`src/rtl/immgen_pipe_if.sv`:
```
// immgen_pipe_if: instruction-in / immediate-out handshake bundle for immgen_pipe.
// Latency: none (wires only).
// Backpressure: carries instr_ready_o upstream and imm_ready_i downstream.
// Ports: instr_valid_i/instr_ready_o/instr_i  upstream instruction handshake
//        imm_valid_o/imm_ready_i/imm_o/imm_type_o  downstream immediate handshake
//        count_o  FIFO occupancy
// Modports: slave is the immgen_pipe side, master is the producer/consumer side.
interface immgen_pipe_if #(
    parameter int XLEN  = 32,
    parameter int DEPTH = 2
);
    logic                     instr_valid_i;
    logic                     instr_ready_o;
    logic [31:0]              instr_i;
    logic                     imm_valid_o;
    logic                     imm_ready_i;
    logic [XLEN-1:0]          imm_o;
    logic [2:0]               imm_type_o;
    logic [$clog2(DEPTH):0]   count_o;

    modport slave (
        input  instr_valid_i, instr_i, imm_ready_i,
        output instr_ready_o, imm_valid_o, imm_o, imm_type_o, count_o
    );

    modport master (
        output instr_valid_i, instr_i, imm_ready_i,
        input  instr_ready_o, imm_valid_o, imm_o, imm_type_o, count_o
    );
endinterface

```
`src/rtl/immgen_pipe.sv`:
```
// immgen_pipe: decodes the RV32/RV64 immediate + format of each accepted instruction into a DEPTH-entry FIFO.
// Latency: 1 cycle from acceptance to head of an empty FIFO; no combinational pass-through.
// Backpressure: instr_ready_o = (count < DEPTH) from registered state only; no pop-bypass when full.
// Ports: clk_i, rst_i (async active-high), flush_i (sync clear, beats push/pop),
//        bus (immgen_pipe_if.slave): instruction in, {imm, type} out, occupancy.
// Optional: define IMMGEN_ZICSR_EN to decode SYSTEM/Zicsr immediates (ZIMM and CSR address).
module immgen_pipe #(
    parameter int XLEN  = 32,
    parameter int DEPTH = 2
) (
    input  logic             clk_i,
    input  logic             rst_i,
    input  logic             flush_i,
    immgen_pipe_if.slave     bus
);
    localparam int AW = (DEPTH > 1) ? $clog2(DEPTH) : 1;
    localparam int CW = $clog2(DEPTH) + 1;

    localparam logic [2:0] IMM_NONE  = 3'd0;
    localparam logic [2:0] IMM_I     = 3'd1;
    localparam logic [2:0] IMM_S     = 3'd2;
    localparam logic [2:0] IMM_B     = 3'd3;
    localparam logic [2:0] IMM_U     = 3'd4;
    localparam logic [2:0] IMM_J     = 3'd5;
    localparam logic [2:0] IMM_SHAMT = 3'd6;
`ifdef IMMGEN_ZICSR_EN
    localparam logic [2:0] IMM_ZIMM  = 3'd7;
`endif

    localparam logic [4:0] OP_LOAD     = 5'b00000;
    localparam logic [4:0] OP_OP_IMM   = 5'b00100;
    localparam logic [4:0] OP_AUIPC    = 5'b00101;
    localparam logic [4:0] OP_OP_IMM32 = 5'b00110;
    localparam logic [4:0] OP_STORE    = 5'b01000;
    localparam logic [4:0] OP_LUI      = 5'b01101;
    localparam logic [4:0] OP_BRANCH   = 5'b11000;
    localparam logic [4:0] OP_JALR     = 5'b11001;
    localparam logic [4:0] OP_JAL      = 5'b11011;
`ifdef IMMGEN_ZICSR_EN
    localparam logic [4:0] OP_SYSTEM   = 5'b11100;
`endif

    typedef struct packed {
        logic [XLEN-1:0] imm;
        logic [2:0]      itype;
    } entry_t;

    logic [31:0]     instr;
    logic [4:0]      opcode;
    logic [2:0]      funct3;
    logic [XLEN-1:0] dec_imm;
    logic [2:0]      dec_type;

    assign instr  = bus.instr_i;
    assign opcode = instr[6:2];
    assign funct3 = instr[14:12];

    // ------------------------------------------------------------------
    // Immediate decode
    // ------------------------------------------------------------------
    always_comb begin
        dec_imm  = '0;
        dec_type = IMM_NONE;
        // Compressed encodings carry no immediate here
        if (instr[1:0] == 2'b11) begin
            case (opcode)
                OP_LUI, OP_AUIPC: begin
                    dec_imm  = XLEN'($signed({instr[31:12], 12'b0}));
                    dec_type = IMM_U;
                end
                OP_JAL: begin
                    dec_imm  = XLEN'($signed({instr[31], instr[19:12], instr[20],
                                              instr[30:21], 1'b0}));
                    dec_type = IMM_J;
                end
                OP_JALR, OP_LOAD: begin
                    dec_imm  = XLEN'($signed(instr[31:20]));
                    dec_type = IMM_I;
                end
                OP_OP_IMM: begin
                    // funct3 001/101 are the shift-immediate forms
                    if (funct3[1:0] == 2'b01) begin
                        if (XLEN == 64) dec_imm = XLEN'(instr[25:20]);
                        else            dec_imm = XLEN'(instr[24:20]);
                        dec_type = IMM_SHAMT;
                    end else begin
                        dec_imm  = XLEN'($signed(instr[31:20]));
                        dec_type = IMM_I;
                    end
                end
                OP_OP_IMM32: begin
                    // *W forms only exist on RV64; shifts there are always 5-bit
                    if (XLEN == 64) begin
                        if (funct3[1:0] == 2'b01) begin
                            dec_imm  = XLEN'(instr[24:20]);
                            dec_type = IMM_SHAMT;
                        end else begin
                            dec_imm  = XLEN'($signed(instr[31:20]));
                            dec_type = IMM_I;
                        end
                    end
                end
                OP_BRANCH: begin
                    dec_imm  = XLEN'($signed({instr[31], instr[7], instr[30:25],
                                              instr[11:8], 1'b0}));
                    dec_type = IMM_B;
                end
                OP_STORE: begin
                    dec_imm  = XLEN'($signed({instr[31:25], instr[11:7]}));
                    dec_type = IMM_S;
                end
`ifdef IMMGEN_ZICSR_EN
                OP_SYSTEM: begin
                    if (funct3[2] && (funct3[1:0] != 2'b00)) begin
                        dec_imm  = XLEN'(instr[19:15]);
                        dec_type = IMM_ZIMM;
                    end else if (!funct3[2] && (funct3[1:0] != 2'b00)) begin
                        // CSR address is an unsigned index, not a signed offset
                        dec_imm  = XLEN'(instr[31:20]);
                        dec_type = IMM_I;
                    end
                end
`endif
                default: ;
            endcase
        end
    end

    // ------------------------------------------------------------------
    // FIFO
    // ------------------------------------------------------------------
    entry_t          mem_q [DEPTH];
    logic [AW-1:0]   wr_ptr_q, wr_ptr_d;
    logic [AW-1:0]   rd_ptr_q, rd_ptr_d;
    logic [CW-1:0]   count_q, count_d;
    logic            push, pop;
    logic            not_empty;
    entry_t          wr_entry;
    entry_t          head;

    assign not_empty = (count_q != '0);
    assign push      = bus.instr_valid_i && bus.instr_ready_o && !flush_i;
    assign pop       = not_empty && bus.imm_ready_i && !flush_i;
    assign wr_entry  = '{imm: dec_imm, itype: dec_type};

    always_comb begin
        wr_ptr_d = wr_ptr_q;
        rd_ptr_d = rd_ptr_q;
        count_d  = count_q;
        if (flush_i) begin
            wr_ptr_d = '0;
            rd_ptr_d = '0;
            count_d  = '0;
        end else begin
            // DEPTH is a power of two, so natural pointer overflow is the wrap
            if (push) wr_ptr_d = wr_ptr_q + AW'(1);
            if (pop)  rd_ptr_d = rd_ptr_q + AW'(1);
            case ({push, pop})
                2'b10:   count_d = count_q + CW'(1);
                2'b01:   count_d = count_q - CW'(1);
                default: count_d = count_q;
            endcase
        end
    end

    always_ff @(posedge clk_i or posedge rst_i) begin
        if (rst_i) begin
            wr_ptr_q <= '0;
            rd_ptr_q <= '0;
            count_q  <= '0;
        end else begin
            wr_ptr_q <= wr_ptr_d;
            rd_ptr_q <= rd_ptr_d;
            count_q  <= count_d;
        end
    end

    // Payload storage needs no reset: outputs are gated by occupancy
    always_ff @(posedge clk_i) begin
        if (push) mem_q[wr_ptr_q] <= wr_entry;
    end

    assign head = mem_q[rd_ptr_q];

    assign bus.instr_ready_o = (count_q < CW'(DEPTH));
    assign bus.imm_valid_o   = not_empty;
    assign bus.imm_o         = not_empty ? head.imm   : '0;
    assign bus.imm_type_o    = not_empty ? head.itype : IMM_NONE;
    assign bus.count_o       = count_q;
endmodule

```
`src/flat_wrapper.sv`:
```
// flat-port wrapper written by rule: the top's interface ports become plain ports
module immgen_pipe_flat 
#(
    parameter int XLEN  = 32,
    parameter int DEPTH = 2
)
  (clk_i, rst_i, flush_i, bus_instr_valid_i, bus_instr_i, bus_imm_ready_i, bus_instr_ready_o, bus_imm_valid_o, bus_imm_o, bus_imm_type_o, bus_count_o);
  immgen_pipe_if #(.XLEN(XLEN), .DEPTH(DEPTH)) bus_i ();
  input  logic clk_i;
  input  logic rst_i;
  input  logic flush_i;
  input wire logic [$bits(bus_i.instr_valid_i)-1:0] bus_instr_valid_i;
  input wire logic [$bits(bus_i.instr_i)-1:0] bus_instr_i;
  input wire logic [$bits(bus_i.imm_ready_i)-1:0] bus_imm_ready_i;
  output wire logic [$bits(bus_i.instr_ready_o)-1:0] bus_instr_ready_o;
  output wire logic [$bits(bus_i.imm_valid_o)-1:0] bus_imm_valid_o;
  output wire logic [$bits(bus_i.imm_o)-1:0] bus_imm_o;
  output wire logic [$bits(bus_i.imm_type_o)-1:0] bus_imm_type_o;
  output wire logic [$bits(bus_i.count_o)-1:0] bus_count_o;
  assign bus_i.instr_valid_i = bus_instr_valid_i;
  assign bus_i.instr_i = bus_instr_i;
  assign bus_i.imm_ready_i = bus_imm_ready_i;
  assign bus_instr_ready_o = bus_i.instr_ready_o;
  assign bus_imm_valid_o = bus_i.imm_valid_o;
  assign bus_imm_o = bus_i.imm_o;
  assign bus_imm_type_o = bus_i.imm_type_o;
  assign bus_count_o = bus_i.count_o;
  immgen_pipe #(.XLEN(XLEN), .DEPTH(DEPTH)) u_core (.clk_i(clk_i), .rst_i(rst_i), .flush_i(flush_i), .bus(bus_i));
endmodule
```
`config.mk`:
```
export PLATFORM = ihp-sg13g2
export DESIGN_NAME = immgen_pipe_flat
export DESIGN_NICKNAME = d
export VERILOG_FILES = /design/src/rtl/immgen_pipe_if.sv /design/src/rtl/immgen_pipe.sv /design/src/flat_wrapper.sv
export SDC_FILE = /design/constraint.sdc
export NUM_CORES = 1
export LEC_CHECK = 0
export BUFFER_PORTS_ARGS = -buffer_cell sg13g2_buf_2
export CAP_MARGIN = 20
export CORE_MARGIN = 20
export CORE_UTILIZATION = 58
export DETAILED_ROUTE_END_ITERATION = 12
export PLACE_DENSITY = 0.8
export SLEW_MARGIN = 40
export SYNTH_ARGS = -nofsm -noshare
export SYNTH_HDL_FRONTEND = slang
export SYNTH_SLANG_ARGS = --single-unit
```
`constraint.sdc`:
```
create_clock -name clk_i -period 1.35 [get_ports clk_i]
set_clock_uncertainty 0.05 [all_clocks]
set_input_delay 0.135 -clock clk_i [delete_from_list [all_inputs] [get_ports clk_i]]
set_output_delay 0.135 -clock clk_i [all_outputs]
set_load 0.02 [all_outputs]
```
==> out/results.txt, run 1 <==
outcome: finished, violations left
violated checks: max-fanout violations
Sink Count: 74
Hold Path Depth: 4
clock power share: 28.8%
min Tclk post-route: 1.28 ns
wire per inst: 23.4 um
GR Util All Layers: 9.51%
worst skew pair latency: 0.33 ns
fin cells: 725
H-tree depth: 4
CTS clk-pin slew, worst paths: 0.03 ns
total gr overflow: 0
Critical Path Sink: bus_imm_o[11]
first-pass GRT wire length: 26.4 mm
startpoint types: flip-flop
Setup CP Type: flip-flop to primary output
buffer depth of the longest clock path: 2
Area after DPL: 9140 um2
Pins Over Slew Limit: 0
worst endpoint data arrival time: 1.10 ns
number of DRC markers in iteration 0: 197
CTS Buf Count: 17
CTS tree: done
slowest stage delay, CP: 0.24 ns
number of tapcells: 0
Inst Count DP: 689
Final Cycle Share: 95.0%
Core Area: 13,200 um2
data required time at the worst endpoint: 1.16 ns
Worst-Margin Slew: 0.261 ns
std cell rows: 30
R2R Path End: u_core.mem_q[1][27]
Routability Congestion: 0.517
LEAKAGE: 270 nW
Residual DRC: 0
vias per cell: 5.64
Critical Path Fanout Max: 8
reg-to-reg startpoint: u_core.bus.count_o[1]
register area share after synthesis: 45.5%
top cells by area, synth: dfrbpq_1 45%, nand2_1 8.1%, o21ai_1 6.7%, mux2_1 5.2%, nand3_1 4.9%
most used cell, CP: buf_2
# diodes: 0
P per Cell Area: 534 nW/um2
post-synthesis cell type count: 35
max_cap viols: 0
cell taking the most area after synthesis: dfrbpq_1
Combinational Power Share: 10.5%
CP max-delay cell: dfrbpq_2
vias in the first global route: 4,111
Design Area, Final: 9840 um2
PortBufs: 75
Seq pwr share: 60.8%
Int Pwr: 0.00430 W
clock root cell: buf_4
switching power: 0.000958 W
pin count of the biggest net entering global routing: 17
DP Wirelength: 13.4 mm
Avg Cell Area, Syn: 15.3 um2
# IOs: 76
final wirelength: 16.9 mm
Yosys top cell area share: 45.5%
final-report hold violation count: 0
post-synthesis register bit count: 74
Worst setup startpoint: u_core.rd_ptr_q
Post-Syn Area: 7970 um2
CP Buf/Inv Count: 3
final worst setup slack: 0.0679 ns
via count: 4,086
Layout area overhead: 23.5%
initial antenna violation count: 0
Initial Util: 60.2%
setup TNS: 0 ns
post-route ant nets: 0
Reg2Reg Setup Slack: 0.09 ns
die width: 157 um
switching share of power: 18.2%
CP endpoint kind: primary output
die area: 24,700 um2
max-fanout violation count: 1
Syn Inst Count: 520
Nets: 758
Min-Delay Path Class: primary input to flip-flop
CP top delay family: buffers and inverters
Fmax: 780 MHz
CP Cell Sequence: buf_8 > buf_2 > nand2b_1 > a21oi_2 > buf_2
Final setup viols: 0
relative slew slack: 89.6%
layout cell share with drive strength beyond 1: 18.5%
Max VDD drop: 8370 uV
Yosys warning count: 1
worst r2r path cells: 6
Die H: 157 um
drt first pass iters: 4
cell count along the critical path: 5
Post-Place Worst Slack: 0.0745 ns
==> synthesized netlist by cell type <==
library cell and number:
mux2_2 1, a21oi_1 40, mux2_1 23, a21o_1 3
nor2b_2 2, or3_1 1, o21ai_1 59, buf_4 3
buf_8 8, xor2_1 1, nor3_2 3, dfrbpq_1 74
nand2_1 89, nand3_1 43, or4_2 1, nand3b_1 2
or4_1 16, nand2b_1 38, buf_1 22, buf_16 2
and4_1 1, or2_1 2, a22oi_1 5, inv_1 29
nor2b_1 7, buf_2 12, tiehi 1, and2_1 4
xnor2_1 1, a221oi_1 3, nand2b_2 2, nand2_2 2
nor3_1 3, nor4_1 3, nor2_1 14
==> worst register-to-register path: cells and delay by family (launching register included) <==
kind            cells  stage delay [ns]
simple gates        2             0.28
mux                 1             0.19
buf+inv             2             0.34
compound gates      1             0.05
flops               1             0.21
==> cell families (layout without fill, tap and decap cells) <==
family / Yosys count / in the layout / synth area share (%)
AND/OR/NAND/NOR: 233 / 233 / 26.2
AO/OA/AOI/OAI: 110 / 110 / 13.0
buffers and inverters: 76 / 212 / 9.40
flip-flops: 74 / 74 / 45.5
multiplexers: 24 / 24 / 5.49
XOR/XNOR: 2 / 2 / 0.364
other: 1 / 70 / 0.0911
==> per-layer routing <==
| layer | track usage [%] | up-vias | wire length, um |
|---|---|---|---|
| Metal5 | 0 | - | 19 |
| Metal4 | 0.357 | 2 | 888 |
| Metal3 | 14.0 | 119 | 6920 |
| Metal2 | 25.0 | 1823 | 9120 |
| Metal1 | - | 2142 | - |
==> cells in the final DEF (no fill, tap or decap), drive strengths merged, types with 3 or more instances in the layout <==
cell type    count
dlygate4sd3     10
nor2            14
o21ai           59
dfrbpq          74
a22oi            5
nor2b            9
buf            167
nand2b          40
nand3           43
or4             17
a21o             3
inv             35
nor4             3
a221oi           3
a21oi           40
nand2           91
tiehi           70
and2             4
mux2            24
nor3             6
==> flip-flops by register name (all words and copies together) (netlist names) <==
register            cells
u_core.bus.count_o      2
u_core.rd_ptr_q         1
u_core.wr_ptr_q         1
u_core.mem_q           70
==> final cells by class <==
type	count	area (um2)
clock buffer	17	392
clock inverter	6	32.7
fill	612	3390
inverter	29	158
multi-input combinational	369	3620
sequential	74	3630
tie	70	508
timing repair buffer	160	1500
==> timing repair <==
item / CTS / global route
setup endpoints to repair: 22 / 26
hold buffers: 10 / 0
resized for setup: 5 / 13
setup buffers: 0 / 3
pin swaps: 0 / 1
hold endpoints to repair: 18 / 0
==> how the worst min path moves through the flow <==
stage                        start                    end  slack [ns]
2_1_floorplan      bus_instr_i[27]    u_core.mem_q[0][10]        0.19
3_3_place_gp    u_core.mem_q[0][1]     u_core.mem_q[0][1]        0.22
3_5_place_dp   u_core.mem_q[0][13]    u_core.mem_q[0][13]        0.23
4_1_cts                      rst_i  u_core.bus.count_o[1]        0.02
5_1_grt            bus_instr_i[16]    u_core.mem_q[1][19]        0.02
6_report           bus_instr_i[14]    u_core.mem_q[0][17]        0.03
==> power by group through the flow <==
| stage | clock (W) | sequential (W) | combinational (W) |
|---|---|---|---|
| 4_1_cts | 0.00154 | 0.00319 | 0.000525 |
| 3_5_place_dp | 0 | 0.00322 | 0.000502 |
| 5_1_grt | 0.00163 | 0.00320 | 0.000602 |
| 2_1_floorplan | 0 | 0.00321 | 0.000370 |
| 3_3_place_gp | 0 | 0.00322 | 0.000488 |
| 6_report | 0.00151 | 0.00319 | 0.000549 |
==> through the flow <==
step	util, %	hold WS (ns)	total power, W
after CTS	73.7	0.0187	0.00526
final	74.4	0.0301	0.00526
after global placement	69.1	0.222	0.00371
after detailed placement	69.1	0.226	0.00373
after global routing	74.4	0.0237	0.00543
after floorplan	-	0.193	0.00358
No activity file was read; power rests on OpenSTA's default activity.
==> run 2: changes to the inputs <==
--- a/config.mk
+++ b/config.mk
@@ -7,6 +7,7 @@
 export LEC_CHECK = 0
 export BUFFER_PORTS_ARGS = -buffer_cell sg13g2_buf_2
 export CAP_MARGIN = 20
+export CORE_ASPECT_RATIO = 0.9
 export CORE_MARGIN = 20
 export CORE_UTILIZATION = 58
 export DETAILED_ROUTE_END_ITERATION = 12
==> out/results.txt, run 2 (same netlist as run 1, synthesis figures left out) <==
pin count of the biggest net entering global routing: 17 (unchanged)
Sink Count: 74 (unchanged)
CTS clk-pin slew, worst paths: 0.03 ns (about the same)
layout cell share with drive strength beyond 1: 19.0% (+0.54 points)
CTS Buf Count: 17 (unchanged)
Worst-Margin Slew: 0.266 ns (+0.00461 ns)
first-pass GRT wire length: 26.8 mm (+1.4%)
Final Cycle Share: 94.8% (-0.15 points)
wire per inst: 23.7 um (+1.6%)
number of DRC markers in iteration 0: 258 (+31%)
vias in the first global route: 4,131 (+0.49%)
total gr overflow: 0 (unchanged)
Layout area overhead: 22.3%
cell count along the critical path: 9 (+4)
# IOs: 76 (unchanged)
Critical Path Fanout Max: 8 (unchanged)
final wirelength: 17.0 mm (+0.24%)
LEAKAGE: 257 nW (-4.5%)
post-CTS setup buffers: 0 (unchanged)
slowest stage delay, CP: 0.35 ns (+0.11 ns)
final-report hold violation count: 0 (unchanged)
PortBufs: 75 (unchanged)
Max VDD drop: 14,600 uV (+75%)
CP endpoint kind: flip-flop
Die H: 151 um (-3.8%)
Metal4 Routed Length: 484 um (-45%)
worst hold start: bus_instr_i[21]
Core Area: 13,100 um2 (-1.3%)
H-tree depth: 4 (unchanged)
Setup CP Type: primary input to flip-flop
GR Util All Layers: 9.39% (-0.11 points)
max_cap viols: 0 (unchanged)
data required time at the worst endpoint: 1.51 ns (+0.35 ns)
largest reg by FF count: u_core.mem_q
vias per cell: 5.70 (+1.1%)
worst endpoint data arrival time: 1.44 ns (+0.34 ns)
relative slew slack: 89.4% (-0.18 points)
clock root cell: buf_4
Routability Congestion: 0.508 (-1.8%)
Initial Util: 61.0% (+0.79 points)
Nets: 748 (-1.3%)
CP max-delay cell: dlygate4sd3_1
via count: 4,075 (-0.27%)
startpoint types: primary input
number of tapcells: 0 (unchanged)
setup TNS: 0 ns (unchanged)
Final setup viols: 0 (unchanged)
CP top delay family: buffers and inverters
CTS tree: done
Fmax: 781 MHz (+0.16%)
Worst setup startpoint: bus_instr_valid_i
DR WL Metal3: 7.32 mm (+5.8%)
min Tclk post-route: 1.28 ns (-0.00202 ns)
CP Cell Sequence: dlygate4sd3_1 > buf_2 > nor2b_2 > nand3_1 > buf_1 > buf_2 > buf_1 > nand2_1 > o21ai_1
DP Wirelength: 13.6 mm (+1.8%)
buffer depth of the longest clock path: 2 (unchanged)
CP Buf/Inv Count: 5 (+2)
worst skew pair latency: 0.33 ns (about the same)
Min-Delay Path Class: primary input to flip-flop
commonest non-fill, non-tap cell in the layout: buf_2
# diodes: 0 (unchanged)
Hold Path Depth: 3 (-1)
P per Cell Area: 539 nW/um2 (+0.85%)
std cell rows: 28 (-6.7%)
WL Metal2: 9.18 mm (+0.67%)
violated checks: max-fanout violations
max-fanout violation count: 1 (unchanged)
post-route ant nets: 0 (unchanged)
worst r2r path cells: 5 (-1)
Pins Over Slew Limit: 0 (unchanged)
drt first pass iters: 4 (unchanged)
die area: 24,700 um2 (about the same)
outcome: finished, violations left
Residual DRC: 0 (unchanged)
initial antenna violation count: 0 (unchanged)
reg-to-reg startpoint: u_core.bus.count_o[1]
commonest cells after routing, fill and taps aside: 94 x buf_2, 89 x nand2_1, 73 x dfrbpq_1, 70 x tiehi, 59 x o21ai_1
max reg flops: 70 (unchanged)
die width: 164 um (+4.0%)
WHS: 0.0239 ns (-0.00615 ns)
run 2: cell types whose count changed in the layout (fill, tap and decap cells not counted):
cell           delta
buf_1            -16
buf_4             +5
a21oi_1           +4
a21oi_2           -4
buf_2             +4
buf_8             -2
dfrbpq_1          +1
dfrbpq_2          -1
dlygate4sd3_1     -1
run 2: repair_timing:
action / CTS / global route
pin swaps: 0 / 0
gates resized for setup: 4 / 14
hold endpoints to repair: 16 / 0
endpoints found under the setup margin: 14 / 31
hold buffers: 9 / 0
run 2: final timing paths:
check	end	slack (ns)
worst min register to register	u_core.mem_q[0][7]	0.24
worst max-delay path	u_core.mem_q[1][12]	0.07
worst max register to register	u_core.mem_q[1][30]	0.12
min in group asynchronous	u_core.bus.count_o[1]	0.04
max in group asynchronous	u_core.wr_ptr_q	1.19
worst min-delay path	u_core.mem_q[0][4]	0.02
run 2: stage by stage:
| step | utilization (%) | cells | total power, W | worst slack (ns) | area [um2] |
|---|---|---|---|---|---|
| 2_1_floorplan | - | 589 | 0.00358 | 0.276 | 8470 |
| 3_3_place_gp | 69.8 | 683 | 0.00370 | 0.146 | 9110 |
| 3_5_place_dp | 69.8 | 683 | 0.00373 | 0.112 | 9110 |
| 4_1_cts | 74.2 | 715 | 0.00524 | 0.0150 | 9690 |
| 5_1_grt | 74.6 | 715 | 0.00541 | -0.00684 | 9740 |
| 6_report | 74.6 | 715 | 0.00525 | 0.0699 | 9740 |
run 2: power breakdown:
group | total [W] | internal [W] | switching (W)
Clock | 0.00151 | 0.000906 | 0.000599
Sequential | 0.00320 | 0.00314 | 0.0000530
Combinational | 0.000548 | 0.000246 | 0.000303
run 2: routing by layer:
layer   part of all wire (%)  GRT usage, %  vias up
Metal2                    54          23.7     1855
Metal3                    43          14.7       97
Metal1                     -             -     2123
Metal4                   2.9             0        0
Metal5                     0             0        -
run 2: tightest hold or removal path, cell delays in order:
cell	delay, ns
buf_2	0.07
a22oi_1	0.09
o21ai_1	0.08
run 2: cell type report:
type	count	area, um2
inverter	29	158
timing repair buffer	150	1430
fill	631	3310
sequential	74	3630
clock inverter	6	32.7
multi-input combinational	369	3600
clock buffer	17	392
tie	70	508
